## src/rtl/ahb_remap_win.sv

```systemverilog
// ahb_remap_win
// AHB-Lite address-remap stage between a CoreAHB slave port and a CoreAHB
// master port. Each address phase is compared against NWIN match windows.
// On a hit, the masked address bits are replaced by the window target and the
// transfer is forwarded with no added latency. On a miss, the transfer is not
// forwarded; instead a local two-cycle ERROR response is returned, and the
// first faulting address is captured for software.
//
// Ports
//   clk, rst              clock, synchronous active-high reset
//   s_*                   AHB-Lite slave side (from the upstream master/bus)
//   m_*                   AHB-Lite master side (to the downstream slave)
//   win_en / win_en_q     requested / active window enables; the active set
//                         changes only at bus-idle points
//   err_valid, err_addr   sticky unmapped-access flag and first fault address
//   err_clr               clears err_valid (a same-cycle miss takes priority)
module ahb_remap_win #(
  parameter int                 NWIN        = 4,
  parameter logic [NWIN*32-1:0] MATCH_BASE  = {NWIN{32'h0000_0000}},
  parameter logic [NWIN*32-1:0] MATCH_MASK  = {NWIN{32'hFFE0_0000}},
  parameter logic [NWIN*32-1:0] TARGET_BASE = {NWIN{32'h6000_0000}},
  parameter logic [NWIN-1:0]    WIN_EN_RST  = {NWIN{1'b1}}
) (
  input  logic            clk,
  input  logic            rst,
  input  logic [31:0]     s_haddr,
  input  logic [1:0]      s_hsize,
  input  logic [2:0]      s_hburst,
  input  logic [3:0]      s_hprot,
  input  logic [31:0]     s_hwdata,
  input  logic            s_hwrite,
  input  logic            s_hmastlock,
  input  logic [1:0]      s_htrans,
  input  logic            s_hready,
  input  logic            s_hselx,
  output logic [31:0]     s_hrdata,
  output logic            s_hresp,
  output logic            s_hreadyout,
  output logic [31:0]     m_haddr,
  output logic [1:0]      m_hsize,
  output logic [2:0]      m_hburst,
  output logic [3:0]      m_hprot,
  output logic [1:0]      m_htrans,
  output logic [31:0]     m_hwdata,
  output logic            m_hlock,
  output logic            m_hwrite,
  input  logic [31:0]     m_hrdata,
  input  logic            m_hresp,
  input  logic            m_hready,
  input  logic [NWIN-1:0] win_en,
  output logic [NWIN-1:0] win_en_q,
  output logic            err_valid,
  output logic [31:0]     err_addr,
  input  logic            err_clr
);

  localparam logic [1:0] ST_IDLE = 2'd0;
  localparam logic [1:0] ST_FWD  = 2'd1;
  localparam logic [1:0] ST_ERR1 = 2'd2;
  localparam logic [1:0] ST_ERR2 = 2'd3;

  logic [1:0]  state;
  logic [1:0]  state_nxt;
  logic        acc;
  logic        hit;
  logic        miss;
  logic        win_upd;
  logic [31:0] sel_mask;
  logic [31:0] sel_tgt;

  assign acc  = s_hselx & s_hready & s_htrans[1];
  assign miss = acc & ~hit;

  // Window decode. The loop runs from the highest index downward, so the
  // lowest-index hitting window is assigned last and takes priority.
  always_comb begin
    hit      = 1'b0;
    sel_mask = 32'h0;
    sel_tgt  = 32'h0;
    for (int i = NWIN - 1; i >= 0; i--) begin
      if (win_en_q[i] &&
          ((s_haddr & MATCH_MASK[32*i +: 32]) ==
           (MATCH_BASE[32*i +: 32] & MATCH_MASK[32*i +: 32]))) begin
        hit      = 1'b1;
        sel_mask = MATCH_MASK[32*i +: 32];
        sel_tgt  = TARGET_BASE[32*i +: 32];
      end
    end
  end

  // Address translation and forwarding. Unmapped transfers are
  // presented downstream as IDLE.
  assign m_haddr  = hit ? ((sel_tgt & sel_mask) | (s_haddr & ~sel_mask)) : s_haddr;
  assign m_htrans = (acc && hit) ? s_htrans : 2'b00;
  assign m_hsize  = s_hsize;
  assign m_hburst = s_hburst;
  assign m_hprot  = s_hprot;
  assign m_hwdata = s_hwdata;
  assign m_hlock  = s_hmastlock;
  assign m_hwrite = s_hwrite;

  // ERR1 always advances. The other states move only when the bus is ready,
  // so a stalled forwarded data phase holds FWD.
  always_comb begin
    state_nxt = state;
    if (state == ST_ERR1) begin
      state_nxt = ST_ERR2;
    end else if (s_hready) begin
      if (acc) state_nxt = hit ? ST_FWD : ST_ERR1;
      else     state_nxt = ST_IDLE;
    end
  end

  always_comb begin
    s_hreadyout = 1'b1;
    s_hresp     = 1'b0;
    s_hrdata    = 32'h0;
    case (state)
      ST_FWD: begin
        s_hreadyout = m_hready;
        s_hresp     = m_hresp;
        s_hrdata    = m_hrdata;
      end
      ST_ERR1: begin
        s_hreadyout = 1'b0;
        s_hresp     = 1'b1;
      end
      ST_ERR2: begin
        s_hreadyout = 1'b1;
        s_hresp     = 1'b1;
      end
      default: ;
    endcase
  end

  // Enables may change only when no transfer is in flight and none is
  // being accepted, so a decode never sees a half-applied window set.
  assign win_upd = ~acc & ((state == ST_IDLE) | ((state == ST_FWD) & s_hready));

  always_ff @(posedge clk) begin
    if (rst) begin
      state     <= ST_IDLE;
      err_valid <= 1'b0;
      err_addr  <= 32'h0;
      win_en_q  <= WIN_EN_RST;
    end else begin
      state <= state_nxt;
      if (win_upd) win_en_q <= win_en;
      // A miss arriving with err_clr re-arms capture in the same cycle.
      if (miss && (!err_valid || err_clr)) begin
        err_valid <= 1'b1;
        err_addr  <= s_haddr;
      end else if (err_clr) begin
        err_valid <= 1'b0;
      end
    end
  end

endmodule
```

## config.mk

```make
export PLATFORM = asap7
export DESIGN_NAME = ahb_remap_win
export DESIGN_NICKNAME = d
export VERILOG_FILES = /design/src/rtl/ahb_remap_win.sv
export SDC_FILE = /design/constraint.sdc
export NUM_CORES = 1
export LEC_CHECK = 0
export BUFFER_PORTS_ARGS = -buffer_cell BUFx2_ASAP7_75t_R
export CAP_MARGIN = 10
export CORE_MARGIN = 1
export CORE_UTILIZATION = 38
export CORNER = BC
export DETAILED_ROUTE_END_ITERATION = 6
export GPL_ROUTABILITY_DRIVEN = 0
export PLACE_DENSITY = 0.89
export SLEW_MARGIN = 20
export SYNTH_ARGS = -nofsm -noshare
export SYNTH_HDL_FRONTEND = slang
export SYNTH_SLANG_ARGS = --single-unit
```

## constraint.sdc

```tcl
# times in ps, capacitances in fF
create_clock -name clk -period 320 [get_ports clk]
set_input_delay 96 -clock clk [delete_from_list [all_inputs] [get_ports clk]]
set_output_delay 96 -clock clk [all_outputs]
set_load 2 [all_outputs]
```

## asap7_excerpts/config.mk

```make
# From asap7/config.mk (excerpt)
# The design's config.mk overrides what is set with ?=.
export DONT_USE_CELLS          = *x1p*_ASAP7* *xp*_ASAP7*
export DONT_USE_CELLS          += SDF* ICG*
export IO_PLACER_H             ?= M4
export IO_PLACER_V             ?= M5
export MIN_ROUTING_LAYER       ?= M2
export MIN_CLK_ROUTING_LAYER   ?= M4
export MAX_ROUTING_LAYER       ?= M7
```

## asap7_excerpts/tech.lef

```lef
# From asap7/lef/asap7_tech_1x_201209.lef (excerpt)
LAYER M2
  TYPE ROUTING ;
  DIRECTION HORIZONTAL ;
  WIDTH 0.018 ;
  PITCH 0.045 0.036 ;
END M2
LAYER M3
  TYPE ROUTING ;
  DIRECTION VERTICAL ;
  PITCH 0.036 ;
  WIDTH 0.018 ;
END M3
LAYER M4
  TYPE ROUTING ;
  DIRECTION HORIZONTAL ;
  PITCH 0.048 ;
  WIDTH 0.024 ;
END M4
LAYER M5
  TYPE ROUTING ;
  DIRECTION VERTICAL ;
  PITCH 0.048 ;
  WIDTH 0.024 ;
END M5
LAYER M6
  TYPE ROUTING ;
  DIRECTION HORIZONTAL ;
  PITCH 0.064 ;
  WIDTH 0.032 ;
END M6
LAYER M7
  TYPE ROUTING ;
  DIRECTION VERTICAL ;
  PITCH 0.064 ;
  WIDTH 0.032 ;
  TYPE ROUTING ;
  DIRECTION VERTICAL ;
END M7
# From asap7/lef/asap7sc7p5t_28_R_1x_220121a.lef (excerpt)
SITE asap7sc7p5t
  CLASS CORE ;
  SIZE 0.054 BY 0.270 ;
END asap7sc7p5t
```

## asap7_excerpts/setRC.tcl

```tcl
# From asap7/setRC.tcl (excerpt)
# Resistance in kohm and capacitance in fF, per um of wire. Final timing uses extracted values instead.
set_layer_rc -layer M2 -resistance 4.62311E-02 -capacitance 1.84542E-01
set_layer_rc -layer M3 -resistance 3.63251E-02 -capacitance 1.53955E-01
set_layer_rc -layer M4 -resistance 2.03083E-02 -capacitance 1.89434E-01
set_layer_rc -layer M5 -resistance 1.93005E-02 -capacitance 1.71593E-01
set_layer_rc -layer M6 -resistance 1.18619E-02 -capacitance 1.76146E-01
set_layer_rc -layer M7 -resistance 1.25311E-02 -capacitance 1.47030E-01
set_wire_rc -signal -resistance 3.23151E-02 -capacitance 1.73323E-01
set_wire_rc -clock -resistance 5.13971E-02 -capacitance 1.44549E-01
```

## asap7_excerpts/cells.lib

```liberty
/* Excerpt of the cell library that the flow read, with its values unchanged. It holds, for a
   selection of cell families, the type with the most instances after synthesis of the first run. It
   also covers part of the worst setup path after synthesis of the first run. Some of that path's
   arcs have their delay table, in full. The other tables are samples, cut to their first index
   points. All files have the units and conditions of the first. Other cells, attributes and tables
   are omitted. */
/* asap7/lib/NLDM/asap7sc7p5t_AO_RVT_FF_nldm_211120.lib.gz */
library (asap7sc7p5t_AO_RVT_FF_nldm_211120) {
  delay_model : table_lookup;
  capacitive_load_unit (1,ff);
  leakage_power_unit : "1pW";
  time_unit : "1ps";
  voltage_unit : "1V";
  input_threshold_pct_fall : 50;
  input_threshold_pct_rise : 50;
  nom_temperature : 0;
  nom_voltage : 0.77;
  output_threshold_pct_fall : 50;
  output_threshold_pct_rise : 50;
  slew_lower_threshold_pct_fall : 10;
  slew_lower_threshold_pct_rise : 10;
  slew_upper_threshold_pct_fall : 90;
  slew_upper_threshold_pct_rise : 90;
  operating_conditions (PVT_0P77V_0C) {
    process : 1;
    temperature : 0;
    voltage : 0.77;
  }
  cell (AO21x1_ASAP7_75t_R) {
    area : 0.08748;
    leakage_power () {
      value : 82.0151;
    }
    pin (Y) {
      direction : output;
      function : "(A1 * A2) + (B)";
    }
    pin (A1) {
      direction : input;
      capacitance : 0.620008;
    }
    pin (A2) {
      direction : input;
      capacitance : 0.634173;
    }
    pin (B) {
      direction : input;
      capacitance : 0.634463;
    }
  }
}
/* asap7/lib/NLDM/asap7sc7p5t_INVBUF_RVT_FF_nldm_220122.lib.gz */
library (asap7sc7p5t_INVBUF_RVT_FF_nldm_211120) {
  cell (BUFx2_ASAP7_75t_R) {
    area : 0.0729;
    leakage_power () {
      value : 86.9786;
    }
    pin (Y) {
      direction : output;
      function : "A";
    }
    pin (A) {
      direction : input;
      capacitance : 0.577042;
    }
  }
  cell (INVx1_ASAP7_75t_R) {
    area : 0.04374;
    leakage_power () {
      value : 32.6162;
    }
    pin (Y) {
      direction : output;
      function : "!A";
    }
    pin (A) {
      direction : input;
      capacitance : 0.683716;
    }
  }
}
/* asap7/lib/NLDM/asap7sc7p5t_SIMPLE_RVT_FF_nldm_211120.lib.gz */
library (asap7sc7p5t_SIMPLE_RVT_FF_nldm_250407) {
  lu_table_template (delay_template_7x7) {
    variable_1 : input_net_transition;
    variable_2 : total_output_net_capacitance;
  }
  cell (NOR2x2_ASAP7_75t_R) {
    area : 0.1458;
    pin (Y) {
      direction : output;
      function : "(!A * !B)";
      timing () {
        related_pin : "B";
        timing_sense : negative_unate;
        timing_type : combinational;
        cell_rise (delay_template_7x7) {
          index_1 ("5, 10, 20, 40, 80, 160, 320");
          index_2 ("1.44, 2.88, 5.76, 11.52, 23.04, 46.08, 92.16");
          values ( \
            "6.09016, 8.06951, 11.8775, 19.3542, 34.1921, 63.8194, 123.039", \
            "7.48035, 9.57951, 13.4041, 20.9057, 35.7729, 65.4195, 124.63", \
            "9.25752, 12.0381, 16.54, 24.08, 38.9748, 68.6449, 127.871", \
            "11.6423, 15.2468, 21.14, 30.3126, 45.4381, 75.0007, 134.34", \
            "14.76, 19.5049, 27.2185, 39.2934, 57.8292, 88.1072, 147.358", \
            "18.9692, 25.131, 35.1373, 51.0353, 75.4672, 112.901, 173.518", \
            "24.5708, 32.5985, 45.5831, 66.4232, 98.5469, 147.987, 223.113" \
          );
        }
      }
    }
    pin (A) {
      direction : input;
      capacitance : 2.10831;
    }
    pin (B) {
      direction : input;
      capacitance : 2.22658;
    }
  }
  cell (OR4x1_ASAP7_75t_R) {
    area : 0.10206;
    pin (Y) {
      direction : output;
      function : "(A) + (B) + (C) + (D)";
      timing () {
        related_pin : "B";
        timing_sense : positive_unate;
        timing_type : combinational;
        cell_fall (delay_template_7x7) {
          index_1 ("5, 10, 20, 40, 80, 160, 320");
          index_2 ("0.72, 1.44, 2.88, 5.76, 11.52, 23.04, 46.08");
          values ( \
            "23.7375, 26.6206, 31.3224, 39.2383, 53.3601, 80.29, 133.599", \
            "24.6858, 27.5613, 32.2623, 40.1823, 54.3012, 81.2437, 134.549", \
            "26.8262, 29.6945, 34.3977, 42.3257, 56.4516, 83.3903, 136.705", \
            "30.6761, 33.656, 38.4304, 46.4657, 60.6175, 87.5741, 140.866", \
            "36.7553, 39.7957, 44.6894, 52.8877, 67.3359, 94.4555, 147.783", \
            "47.0093, 50.2154, 55.2873, 63.6032, 78.1147, 105.36, 159.013", \
            "63.9752, 67.4709, 72.9623, 81.5975, 96.3486, 123.581, 177.147" \
          );
        }
      }
    }
    pin (A) {
      direction : input;
      capacitance : 0.65693;
    }
    pin (B) {
      direction : input;
      capacitance : 0.613645;
    }
    pin (C) {
      direction : input;
      capacitance : 0.612334;
    }
    pin (D) {
      direction : input;
      capacitance : 0.630443;
    }
  }
}
/* asap7/lib/NLDM/asap7sc7p5t_SEQ_RVT_FF_nldm_220123.lib */
library (asap7sc7p5t_SEQ_RVT_FF_nldm_220123) {
  power_lut_template (passive_power_template_7x1) {
    variable_1 : input_transition_time;
  }
  cell (DFFHQNx1_ASAP7_75t_R) {
    area : 0.2916;
    leakage_power () {
      value : 150.698;
    }
    pin (QN) {
      direction : output;
      function : "IQN";
    }
    pin (CLK) {
      direction : input;
      capacitance : 0.52201;
      internal_power () {
        when : "(!D * !QN)";
        fall_power (passive_power_template_7x1) {
          index_1 ("5, 10, 20");
          values ( \
            "0.729938, 0.724046, 0.718802" \
          );
        }
      }
    }
    pin (D) {
      direction : input;
      capacitance : 0.62135;
    }
    ff (IQN,IQNN) {
      clocked_on : "CLK";
      next_state : "!D";
    }
  }
}
```

## Word-level counts from Yosys, hierarchy flattened

Index checks and enable logic that the tools add are counted.

| word-level totals | value |
|---|---|
| bits in registers | 39 |
| bits in latches | 0 |
| RAM bits | 0 |
| bits in read-only memories | 0 |
| input port bits | 120 |
| output and inout bits | 148 |
| logic and storage cells | 55 |
| memories | 0 |

| operators by class | value |
|---|---|
| add/sub/neg operators | 0 |
| multipliers | 0 |
| divide/modulo/power cells | 0 |
| magnitude comparators | 0 |
| equal/unequal tests | 3 |
| shift operators | 0 |
| mux-type cells | 23 |
| bitwise operators | 12 |
| reductions and logical operators | 13 |

Operators by type and width:

| cell | count |
|---|---|
| 2-to-1 mux 32 bit | 8 |
| AND 32 bit | 2 |
| 2-to-1 mux 31 bit | 2 |
| logical NOT 32 bit | 1 |
| inverter 32 bit | 1 |
| bitwise OR 32 bit | 1 |
| 2-to-1 mux 2 bit | 5 |
| logical AND 1 bit | 6 |
| 2-to-1 mux 1 bit | 6 |
| AND 1 bit | 5 |
| == test 2 bit (second input constant) | 2 |
| case mux 1 bit (2 select lines) | 2 |
| nonzero test 2 bit | 2 |
| == test 2 x 1 -> 1 bit (second input constant) | 1 |
| logical NOT 2 bit | 1 |
| inverter 1 bit | 2 |
| OR reduction 2 bit | 1 |
| logical NOT 1 bit | 1 |
| logical OR 1 bit | 1 |
| bitwise OR 1 bit | 1 |

## Depth between registers and ports, before layout

Gate-level depths: netlist of the first run.

| depth | value |
|---|---|
| word-level depth | 10 |
| mapped depth | 6 |
| depth with buffers taken out | 4 |

## Worst setup path before layout of the first run

Ideal clock, no wire load.

| path | value |
|---|---|
| path kind | in2out |
| start | in s_haddr[28] |
| end | out m_htrans[0] |
| data arrival time | 208.0 ps |
| required time | 224.0 ps |
| setup slack | 16.0 ps |
| stages on the path | 6 |
| buffers on the path | 2 |
| cells stage by stage | OR4x1 > OR4x1 > BUFx6f > BUFx12f > NOR2x2 > AND2x2 |

| between the ends | value |
|---|---|
| cells in the longest elaborated chain, start to end | 8 |
| elaborated cells between the ends (all ways) | 11 |
| those cells by class | 5 x mux; 6 x reduce/logical |

Ends and longest elaborated chain:

| what | line | RTL |
|---|---|---|
| start: declaration | 26 | `input logic [31:0] s_haddr,` |
| logical NOT 32 bit (*) | 82 | `((s_haddr & MATCH_MASK[32*i +: 32]) ==` |
| logical AND 1 bit | 81 | `if (win_en_q[i] &&` |
| 2-to-1 mux 1 bit (3 in series) | 81 |  |
| 2-to-1 mux 1 bit (*) | 81 |  |
| logical AND 1 bit (*) | 94 | `assign m_htrans = (acc && hit) ? s_htrans : 2'b00;` |
| 2-to-1 mux 2 bit (*) | 94 |  |
| end: declaration | 43 | `output logic [1:0] m_htrans,` |

Every way passes the cells marked *; elsewhere a longest branch is shown, timed or not.

## Final worst setup path of the first run

| path | value |
|---|---|
| start | in s_haddr[28] |
| end | out m_haddr[30] |

| between the ends | value |
|---|---|
| cells in the longest elaborated chain, start to end | 10 |
| elaborated cells between the ends (all ways) | 22 |
| those cells by class | 13 x mux; 4 x bitwise; 5 x reduce/logical |

Ends and longest elaborated chain:

| what | line | RTL |
|---|---|---|
| logical NOT 32 bit (*) | 82 |  |
| logical AND 1 bit | 81 |  |
| 2-to-1 mux 32 bit (4 in series) | 81 |  |
| inverter 32 bit | 93 | `assign m_haddr = hit ? ((sel_tgt & sel_mask) \| (s_haddr & ~sel_mask)) : s_haddr;` |
| AND 32 bit | 93 |  |
| bitwise OR 32 bit | 93 |  |
| 2-to-1 mux 32 bit (*) | 93 |  |
| end: declaration | 39 | `output logic [31:0] m_haddr,` |

Marks and branches as above.

## Use of the excerpt's cells after synthesis of the first run

Cells by type:

| cell | count | area (µm²) |
|---|---|---|
| BUFx2 | 87 | 6.342 |
| INVx1 | 41 | 1.793 |
| DFFHQNx1 | 39 | 11.372 |
| AO21x1 | 38 | 3.324 |
| OR4x1 | 3 | 0.306 |
| NOR2x2 | 1 | 0.146 |
| other types (15) | 99 | 10.221 |
| total | 308 | 33.505 |

## Worst setup path after synthesis of the first run, arc by arc

Ideal clock, no wire load.

| start of the path | value |
|---|---|
| path kind | in2out |
| arrival at the input port | 96.0 ps |

Arcs:

| cell | timing arc | edge in and out | input transition (ps) | fanout | load capacitance (fF) | cell delay (ps) |
|---|---|---|---|---|---|---|
| OR4x1 | D -> Y | fall -> fall | 0.0 | 1 | 0.61 | 24.3 |
| OR4x1 | B -> Y | fall -> fall | 9.4 | 1 | 1.33 | 27.0 |
| BUFx6f | A -> Y | fall -> fall | 13.1 | 9 | 10.35 | 18.1 |
| BUFx12f | A -> Y | fall -> fall | 12.3 | 10 | 8.27 | 15.3 |
| NOR2x2 | B -> Y | fall -> rise | 7.8 | 3 | 3.19 | 9.3 |
| AND2x2 | B -> Y | rise -> rise | 13.7 | 1 | 2.00 | 18.0 |

| end of the path | value |
|---|---|
| data arrival time | 208.0 ps |
| required time | 224.0 ps |
| setup slack | 16.0 ps |

==> results of run 1 <==
[layer usage]
metal	vias to the layer above	routed length, µm	GRT usage
M5	16	86	0.0477
M7	-	0	0
M3	264	351	0.142
M1	1142	-	-
M6	0	2	0.00562
M2	1442	291	0.156
M4	131	193	0.0699
[power by group]
part	leakage [nW]	internal, mW	switching (mW)
Combinational	20.7	0.0634	0.0554
Clock	0.533	0.0502	0.0608
Sequential	6.26	0.196	0.00431
[cell type report]
cell class              instances  area share
inverters                      41      0.0421
multi-input cells             134       0.306
well taps                      68      0.0465
flip-flops and latches         39       0.267
clock buffers                   8      0.0174
repair buffers                186       0.321
[cells by family (layout without fill, tap and decap cells)]
| kind of cell | Yosys count | count (layout) | share of synthesized area |
|---|---|---|---|
| buffers and inverters | 135 | 235 | 0.272 |
| AO/OA/AOI/OAI | 76 | 76 | 0.230 |
| flip-flops | 39 | 39 | 0.339 |
| AND/OR/NAND/NOR | 58 | 58 | 0.159 |
[tightest hold or removal path, delay by kind of cell (launching register included)]
| kind | cells | cell delay, ps |
|---|---|---|
| and+or+nand+nor | 1 | 7 |
| AOI/OAI and AO/OA | 1 | 14 |
| DFF | 1 | 44 |
[Yosys cell counts (3+ instances only)]
master     n  share of area
OR3x1      6          0.016
BUFx2     87           0.19
AO21x1    38          0.099
OA21x2     3         0.0091
NAND2x1    6          0.016
AND3x1    33          0.086
OA211x2   32           0.11
OR2x2      4          0.010
BUFx3      3         0.0078
OR4x1      3         0.0091
BUFx6f     3          0.013
DFFHQNx1  39           0.34
INVx1     41          0.054
[worst paths after layout]
path                            slack [ps]        start            to  depth (start not counted)
worst max register to register          94  win_en_q[3]  err_addr[28]                          5
worst min register to register          51  win_en_q[1]   win_en_q[1]                          2
worst min-delay path                    51  win_en_q[1]   win_en_q[1]                          2
worst max-delay path                     5  s_haddr[28]   m_haddr[30]                          6
[flip-flops by register name (all words and copies together), names as in the netlist]
signal     count
state          2
win_en_q       4
err_valid      1
err_addr      32
[per-stage QoR]
stage	util	power, mW
after floorplan	-	0.298
after global routing	0.497	0.444
after detailed placement	0.488	0.327
final	0.497	0.430
after CTS	0.497	0.434
after global placement	0.488	0.326
==> results.sh, run 1 <==
export IMPL_outcome="completed"
export IMPL_tightest_slew_ps=140
export IMPL_cp_max_fo=4
export IMPL_drv_cap=0
export IMPL_path_delay_family="simple AND/OR/NAND/NOR gates"
export IMPL_wl_per_cell_um=1.94
export IMPL_cts_resized=0
export IMPL_fillers=447
export IMPL_portBuffers=181
export IMPL_place_area_um2=41.9
export IMPL_final_common_cell="BUFx2"
export IMPL_cts_htree_levels=2
export IMPL_clkSinkCount=39
export IMPL_grt_pass1_wl_mm=1.39
export IMPL_core_region_area_um2=85.8
export IMPL_layout_common_cells="188 x BUFx2, 41 x INVx1, 39 x DFFHQNx1"
export IMPL_powerDensity_nw_per_um2=10100
export IMPL_fin_skew_ps=3.16
export IMPL_drive_above_1_share=0.583
export IMPL_whs_ps=50.7
export IMPL_ys_flop_type="DFFHQNx1"
export IMPL_final_cells=476
export IMPL_crit_chain="BUFx2 -> OR4x1 -> OR4x2 -> INVx1 -> OR2x2 -> BUFx2"
export IMPL_viasPerCell=6.29
export IMPL_avgSynthCellArea_um2=0.109
export IMPL_ant_nets=0
export IMPL_synth_fp_nets=428
export IMPL_yosys_warnings=1
export IMPL_cts_buffer_depth=2
export IMPL_first_global_vias=2970
export IMPL_setup_slack_ps=4.83
export IMPL_drc=0
export IMPL_cpPeakStageDelay_ps=38
export IMPL_holdBufCountCts=0
export IMPL_cts_setup_buffers=0
export IMPL_die_area_um2=130
export IMPL_path_common_cell="BUFx2"
export IMPL_hold_violations=0
export IMPL_async_flop_share=0
export IMPL_dp_slack_ps=2.03
export IMPL_vias=2995
export IMPL_ys_seq_area_frac=0.339
export IMPL_finalCriticalPeriod_ps=315
export IMPL_crit_path_top_delay_cell="OR4x2"
export IMPL_area_growth_pct=27.2
export IMPL_p_leak_nw=27.5
export IMPL_dp_hpwl_um=759
export IMPL_post_place_cells=468
export IMPL_insertedDiodeCount=0
export IMPL_start_kind="input port"
export IMPL_critPathKind="in2out"
export IMPL_hold_class="reg2reg"
export IMPL_fin_area_um2=42.6
export IMPL_setup_tns_ps=0
export IMPL_ir_drop_mv=2.39
export IMPL_cp_required_ps=224
export IMPL_first_pass_iters=4
export IMPL_cts_reportedPaths_clkPinSlew_ps=26
export IMPL_overflow=0
export IMPL_rsz0062_at_grt="false"
export IMPL_fmax_mhz=3170
export IMPL_clk_latency_ps=39
export IMPL_relSlewSlack=0.564
export IMPL_regArea_um2=11.4
export IMPL_cts_buffers=5
export IMPL_initial_core_util=0.391
export IMPL_grt_max_degree=38
export IMPL_grt_usage=0.0838
export IMPL_drt_wl_total_um=925
export IMPL_rows=34
export IMPL_multi_input_area_um2=13.0
export IMPL_cp_num_buf_inv=3
export IMPL_slew_viol_final=0
export IMPL_synth_distinct_cells=21
export IMPL_timing_final_crit_share=0.985
export IMPL_drtIter0Drc=35
export IMPL_dieWidth_um=11.4
export IMPL_synth_seq_cells=39
export IMPL_layout_nets=527
export IMPL_synthCells=308
export IMPL_ios=268
export IMPL_syn_area_um2=33.5
export IMPL_die_h_um=11.4
export IMPL_arrival_ps=219
export IMPL_cts_root_buf="BUFx2"
export IMPL_finalSetupViolations=0
export IMPL_tritoncts="built"
export IMPL_cp_end_kind="output port"
No activity file was read; power rests on OpenSTA's default activity.
==> run 2, diff against run 1 <==
CORE_UTILIZATION = 28   (was 38)
PLACE_DENSITY = 0.71   (was 0.89)
==> results.sh, run 2 (synthesis results as in run 1) <==
export IMPL_grt_max_degree=38
export IMPL_cts_setup_buffers=0
export IMPL_rows=40
export IMPL_rsz0062_at_grt="true"
export IMPL_clkSinkCount=39
export IMPL_final_common_cell="BUFx2"
export IMPL_drc=0
export IMPL_fin_skew_ps=2.14
export IMPL_finalSetupViolations=0
export IMPL_wl_per_cell_um=1.93
export IMPL_first_global_vias=3012
export IMPL_viasPerCell=6.07
export IMPL_cts_root_buf="BUFx4"
export IMPL_largest_reg_flops=32
export IMPL_slew_viol_final=0
export IMPL_tritoncts="built"
export IMPL_fmax_mhz=3150
export IMPL_fin_area_um2=43.6
export IMPL_drive_above_1_share=0.588
export IMPL_grt_pass1_wl_mm=1.46
export IMPL_fin_util=0.370
export IMPL_ant_nets=0
export IMPL_vias=2994
export IMPL_timing_final_crit_share=0.991
export IMPL_cts_htree_levels=2
export IMPL_cp_end_kind="output port"
export IMPL_first_pass_iters=4
export IMPL_arrival_ps=221
export IMPL_start_kind="input port"
export IMPL_cts_reportedPaths_clkPinSlew_ps=17
export IMPL_insertedDiodeCount=0
export IMPL_overflow=0
export IMPL_die_area_um2=167
export IMPL_portBuffers=181
export IMPL_drtIter0Drc=58
export IMPL_whs_ps=50.0
export IMPL_regMostFlops="err_addr"
export IMPL_hold_class="reg2reg"
export IMPL_cp_required_ps=224
export IMPL_drt_wl_total_um=952
export IMPL_place_area_um2=42.7
export IMPL_initial_core_util=0.284
export IMPL_dp_hpwl_um=774
export IMPL_drv_cap=0
export IMPL_die_h_um=12.9
export IMPL_finalCriticalPeriod_ps=317
export IMPL_p_leak_nw=28.3
export IMPL_layout_common_cells="179 x BUFx2, 41 x INVx1, 39 x DFFHQNx1"
export IMPL_cp_max_fo=4
export IMPL_tightest_slew_ps=153
export IMPL_dieWidth_um=12.9
export IMPL_dp_slack_ps=-0.245
export IMPL_post_place_cells=485
export IMPL_p_total_uw=452
export IMPL_ios=268
export IMPL_relSlewSlack=0.522
export IMPL_setup_slack_ps=3.03
export IMPL_grt_usage=0.0672
export IMPL_setup_tns_ps=0
export IMPL_area_growth_pct=30.2
export IMPL_core_region_area_um2=118
export IMPL_hold_violations=0
export IMPL_final_cells=493
export IMPL_outcome="completed"
export IMPL_layout_nets=532
export IMPL_cts_buffers=5
export IMPL_cts_buffer_depth=2
export IMPL_clk_latency_ps=42
export IMPL_reg_largest_list="err_addr x32, win_en_q x4, state x2"
export IMPL_critPathKind="in2out"
export IMPL_ir_drop_mv=3.73
export IMPL_powerDensity_nw_per_um2=10300
run 2: cell count changes in the layout (fill, tap and decap cells not counted):
cell / previous run / this run
INVx3: 0 / 1
BUFx2: 188 / 179
BUFx4f: 0 / 1
BUFx3: 4 / 11
BUFx4: 0 / 5
run 2: critical path, stage by stage:
cell,delay (ps)
BUFx2,12
OR4x1,30
OR4x2,41
NOR2x2,12
AND2x2,15
BUFx3,13
run 2: path summary, 6_finish.rpt:
| kind | from | end | slack (ps) | cells after the start |
|---|---|---|---|---|
| setup / recovery | s_haddr[26] | m_htrans[0] | 3 | 6 |
| hold / removal | win_en_q[0] | win_en_q[0] | 50 | 2 |
| setup reg to reg | win_en_q[3] | err_addr[17] | 102 | 6 |
| hold reg to reg | win_en_q[0] | win_en_q[0] | 50 | 2 |
run 2: final cells by class:
| class | instances | area (µm²) |
|---|---|---|
| clock buffers | 7 | 0.860 |
| clock inverters | 1 | 0.0729 |
| fillers | 576 | 74.2 |
| inverters | 41 | 1.79 |
| multi-input cells | 134 | 13.0 |
| flip-flops and latches | 39 | 11.4 |
| well taps | 80 | 2.33 |
| repair buffers | 191 | 14.2 |
run 2: metal layers:
metal,vias to the layer above,share of wire,wire length (µm),GRT usage
M5,16,0.071,68,0.0302
M4,132,0.21,203,0.0608
M1,1152,-,-,-
M7,-,0,0,0
M2,1398,0.33,317,0.135
M6,0,0.0032,3,0.00453
M3,296,0.38,359,0.109
run 2: repair_timing:
| item | in CTS | in global routing |
|---|---|---|
| hold buffers | 0 | 0 |
| pin swaps | 0 | 3 |
| setup endpoints to repair | 1 | 2 |
| gates resized for setup | 1 | 2 |
run 2: power by group:
part	internal, mW	switching, mW	total [mW]	leakage [nW]
combinational	0.0648	0.0557	0.120	21.3
clock	0.0676	0.0629	0.130	0.745
sequential	0.196	0.00432	0.201	6.26
==> run 3, diff against run 2 <==
--- a/config.mk
+++ b/config.mk
@@ -13,4 +13,5 @@
 export DETAILED_ROUTE_END_ITERATION = 6
 export GPL_ROUTABILITY_DRIVEN = 0
+export GPL_TIMING_DRIVEN = 0
 export PLACE_DENSITY = 0.71
 export SLEW_MARGIN = 20
==> constraint.sdc (replaced) <==
# times in ps, capacitances in fF
create_clock -name clk -period 380 [get_ports clk]
set_input_delay 76 -clock clk [delete_from_list [all_inputs] [get_ports clk]]
set_output_delay 76 -clock clk [all_outputs]
set_load 2 [all_outputs]
==> results.sh, run 3 (synthesis results as in run 1) <==
export IMPL_outcome="completed"
export IMPL_hold_violations=0
export IMPL_cp_max_fo=10
export IMPL_cts_reportedPaths_clkPinSlew_ps=19
export IMPL_vias=3479
export IMPL_fillers=594
export IMPL_powerDensity_nw_per_um2=8200
export IMPL_cts_resized=0
export IMPL_hold_class="in2reg"
export IMPL_grt_pass1_wl_mm=1.65
export IMPL_reg2reg_from="win_en_q[3]"
export IMPL_crit_chain="BUFx2 -> OR4x1 -> OR4x1 -> BUFx6f -> BUFx12f -> NOR2x2 -> AND2x2 -> BUFx2"
export IMPL_cts_htree_levels=2
export IMPL_clk_latency_ps=43
export IMPL_cts_setup_buffers=0
export IMPL_ios=268
export IMPL_layout_common_cells="310 x BUFx2, 41 x INVx1, 39 x DFFHQNx1"
export IMPL_cp_end_kind="output port"
export IMPL_grt_usage=0.0754
export IMPL_cp_num_buf_inv=4
export IMPL_drc=0
export IMPL_finalSetupViolations=0
export IMPL_core_region_area_um2=118
export IMPL_dieWidth_um=12.9
export IMPL_cts_buffer_depth=2
export IMPL_start_kind="input port"
export IMPL_finalCriticalPeriod_ps=298
export IMPL_holdBufCountCts=0
export IMPL_first_global_vias=3676
export IMPL_post_place_cells=611
export IMPL_first_pass_iters=2
export IMPL_initial_core_util=0.284
export IMPL_p_leak_nw=35.1
export IMPL_arrival_ps=222
export IMPL_final_cells=619
export IMPL_final_common_cell="BUFx2"
export IMPL_die_h_um=12.9
export IMPL_largest_reg_flops=32
export IMPL_die_area_um2=167
export IMPL_viasPerCell=5.62
export IMPL_area_growth_pct=59.0
export IMPL_drive_above_1_share=0.683
export IMPL_timing_final_crit_share=0.784
export IMPL_wl_per_cell_um=1.75
export IMPL_fmax_mhz=3360
export IMPL_layout_nets=658
export IMPL_cp_required_ps=304
export IMPL_tritoncts="built"
export IMPL_cts_buffers=5
export IMPL_startpoint="s_haddr[27]"
export IMPL_ir_drop_mv=3.00
export IMPL_rows=40
export IMPL_overflow=0
export IMPL_regMostFlops="err_addr"
export IMPL_place_area_um2=52.1
export IMPL_grt_max_degree=13
export IMPL_path_delay_family="simple AND/OR/NAND/NOR gates"
export IMPL_drtIter0Drc=36
export IMPL_slew_viol_final=0
export IMPL_reg_largest_list="err_addr x32, win_en_q x4, state x2"
export IMPL_hold_start="rst"
export IMPL_crit_path_top_delay_cell="OR4x1"
export IMPL_fin_skew_ps=2.75
export IMPL_ant_nets=0
export IMPL_rsz0062_at_grt="false"
export IMPL_tightest_slew_ps=51.1
export IMPL_cts_root_buf="BUFx4"
export IMPL_insertedDiodeCount=0
export IMPL_clkSinkCount=39
export IMPL_setup_tns_ps=0
export IMPL_portBuffers=223
export IMPL_drv_cap=0
export IMPL_drt_wl_total_mm=1.09
export IMPL_dp_hpwl_um=931
export IMPL_fin_area_um2=53.3
export IMPL_cpPeakStageDelay_ps=28
export IMPL_critPathKind="in2out"
export IMPL_relSlewSlack=0.840
==> run 3: path summary, 6_finish.rpt <==
check / endpoint / slack, ps / depth (start not counted)
max: m_htrans[0] / 82 / 8
min: state[1] / 45 / 2
max reg2reg: err_addr[19] / 201 / 6
min reg2reg: win_en_q[0] / 50 / 2
==> run 3: layout make-up <==
type                    instances  area, µm²  area share
clock buffers                   8       1.18      0.0222
plain buffers                  94       7.30       0.137
repair buffers                223       16.3       0.305
inverters                      41       1.79      0.0337
flip-flops and latches         39       11.4       0.213
well taps                      80       2.33      0.0438
multi-input cells             134       13.0       0.245
==> run 3: routing by layer <==
layer / GRT usage / wire [µm]
M5: 0.0361 / 78
M4: 0.0720 / 230
M6: 0 / 0
M2: 0.141 / 362
M7: 0 / 0
M3: 0.129 / 415
==> run 3: per-stage QoR <==
stage / util / setup WS [ps] / total power [mW] / hold slack, ps
6_report: 0.452 / 82.1 / 0.437 / 44.9
2_1_floorplan: - / 116 / 0.251 / 47.8
5_1_grt: 0.452 / 76.7 / 0.449 / 46.2
3_5_place_dp: 0.442 / 84.3 / 0.309 / 49.9
3_3_place_gp: 0.442 / 84.1 / 0.308 / 49.4
4_1_cts: 0.452 / 83.9 / 0.441 / 46.7
==> run 3: worst register-to-register path: cells and delay by family (launching register included) <==
| family | cells | stage delay [ps] |
|---|---|---|
| AND/OR/NAND/NOR | 3 | 64 |
| flip-flops | 1 | 45 |
| buffers and inverters | 2 | 38 |
| AO/OA/AOI/OAI | 1 | 24 |
==> run 3: power breakdown <==
group          switching (mW)  internal [mW]
clock                  0.0552         0.0791
sequential            0.00346          0.165
combinational          0.0587         0.0752
total                   0.117          0.319
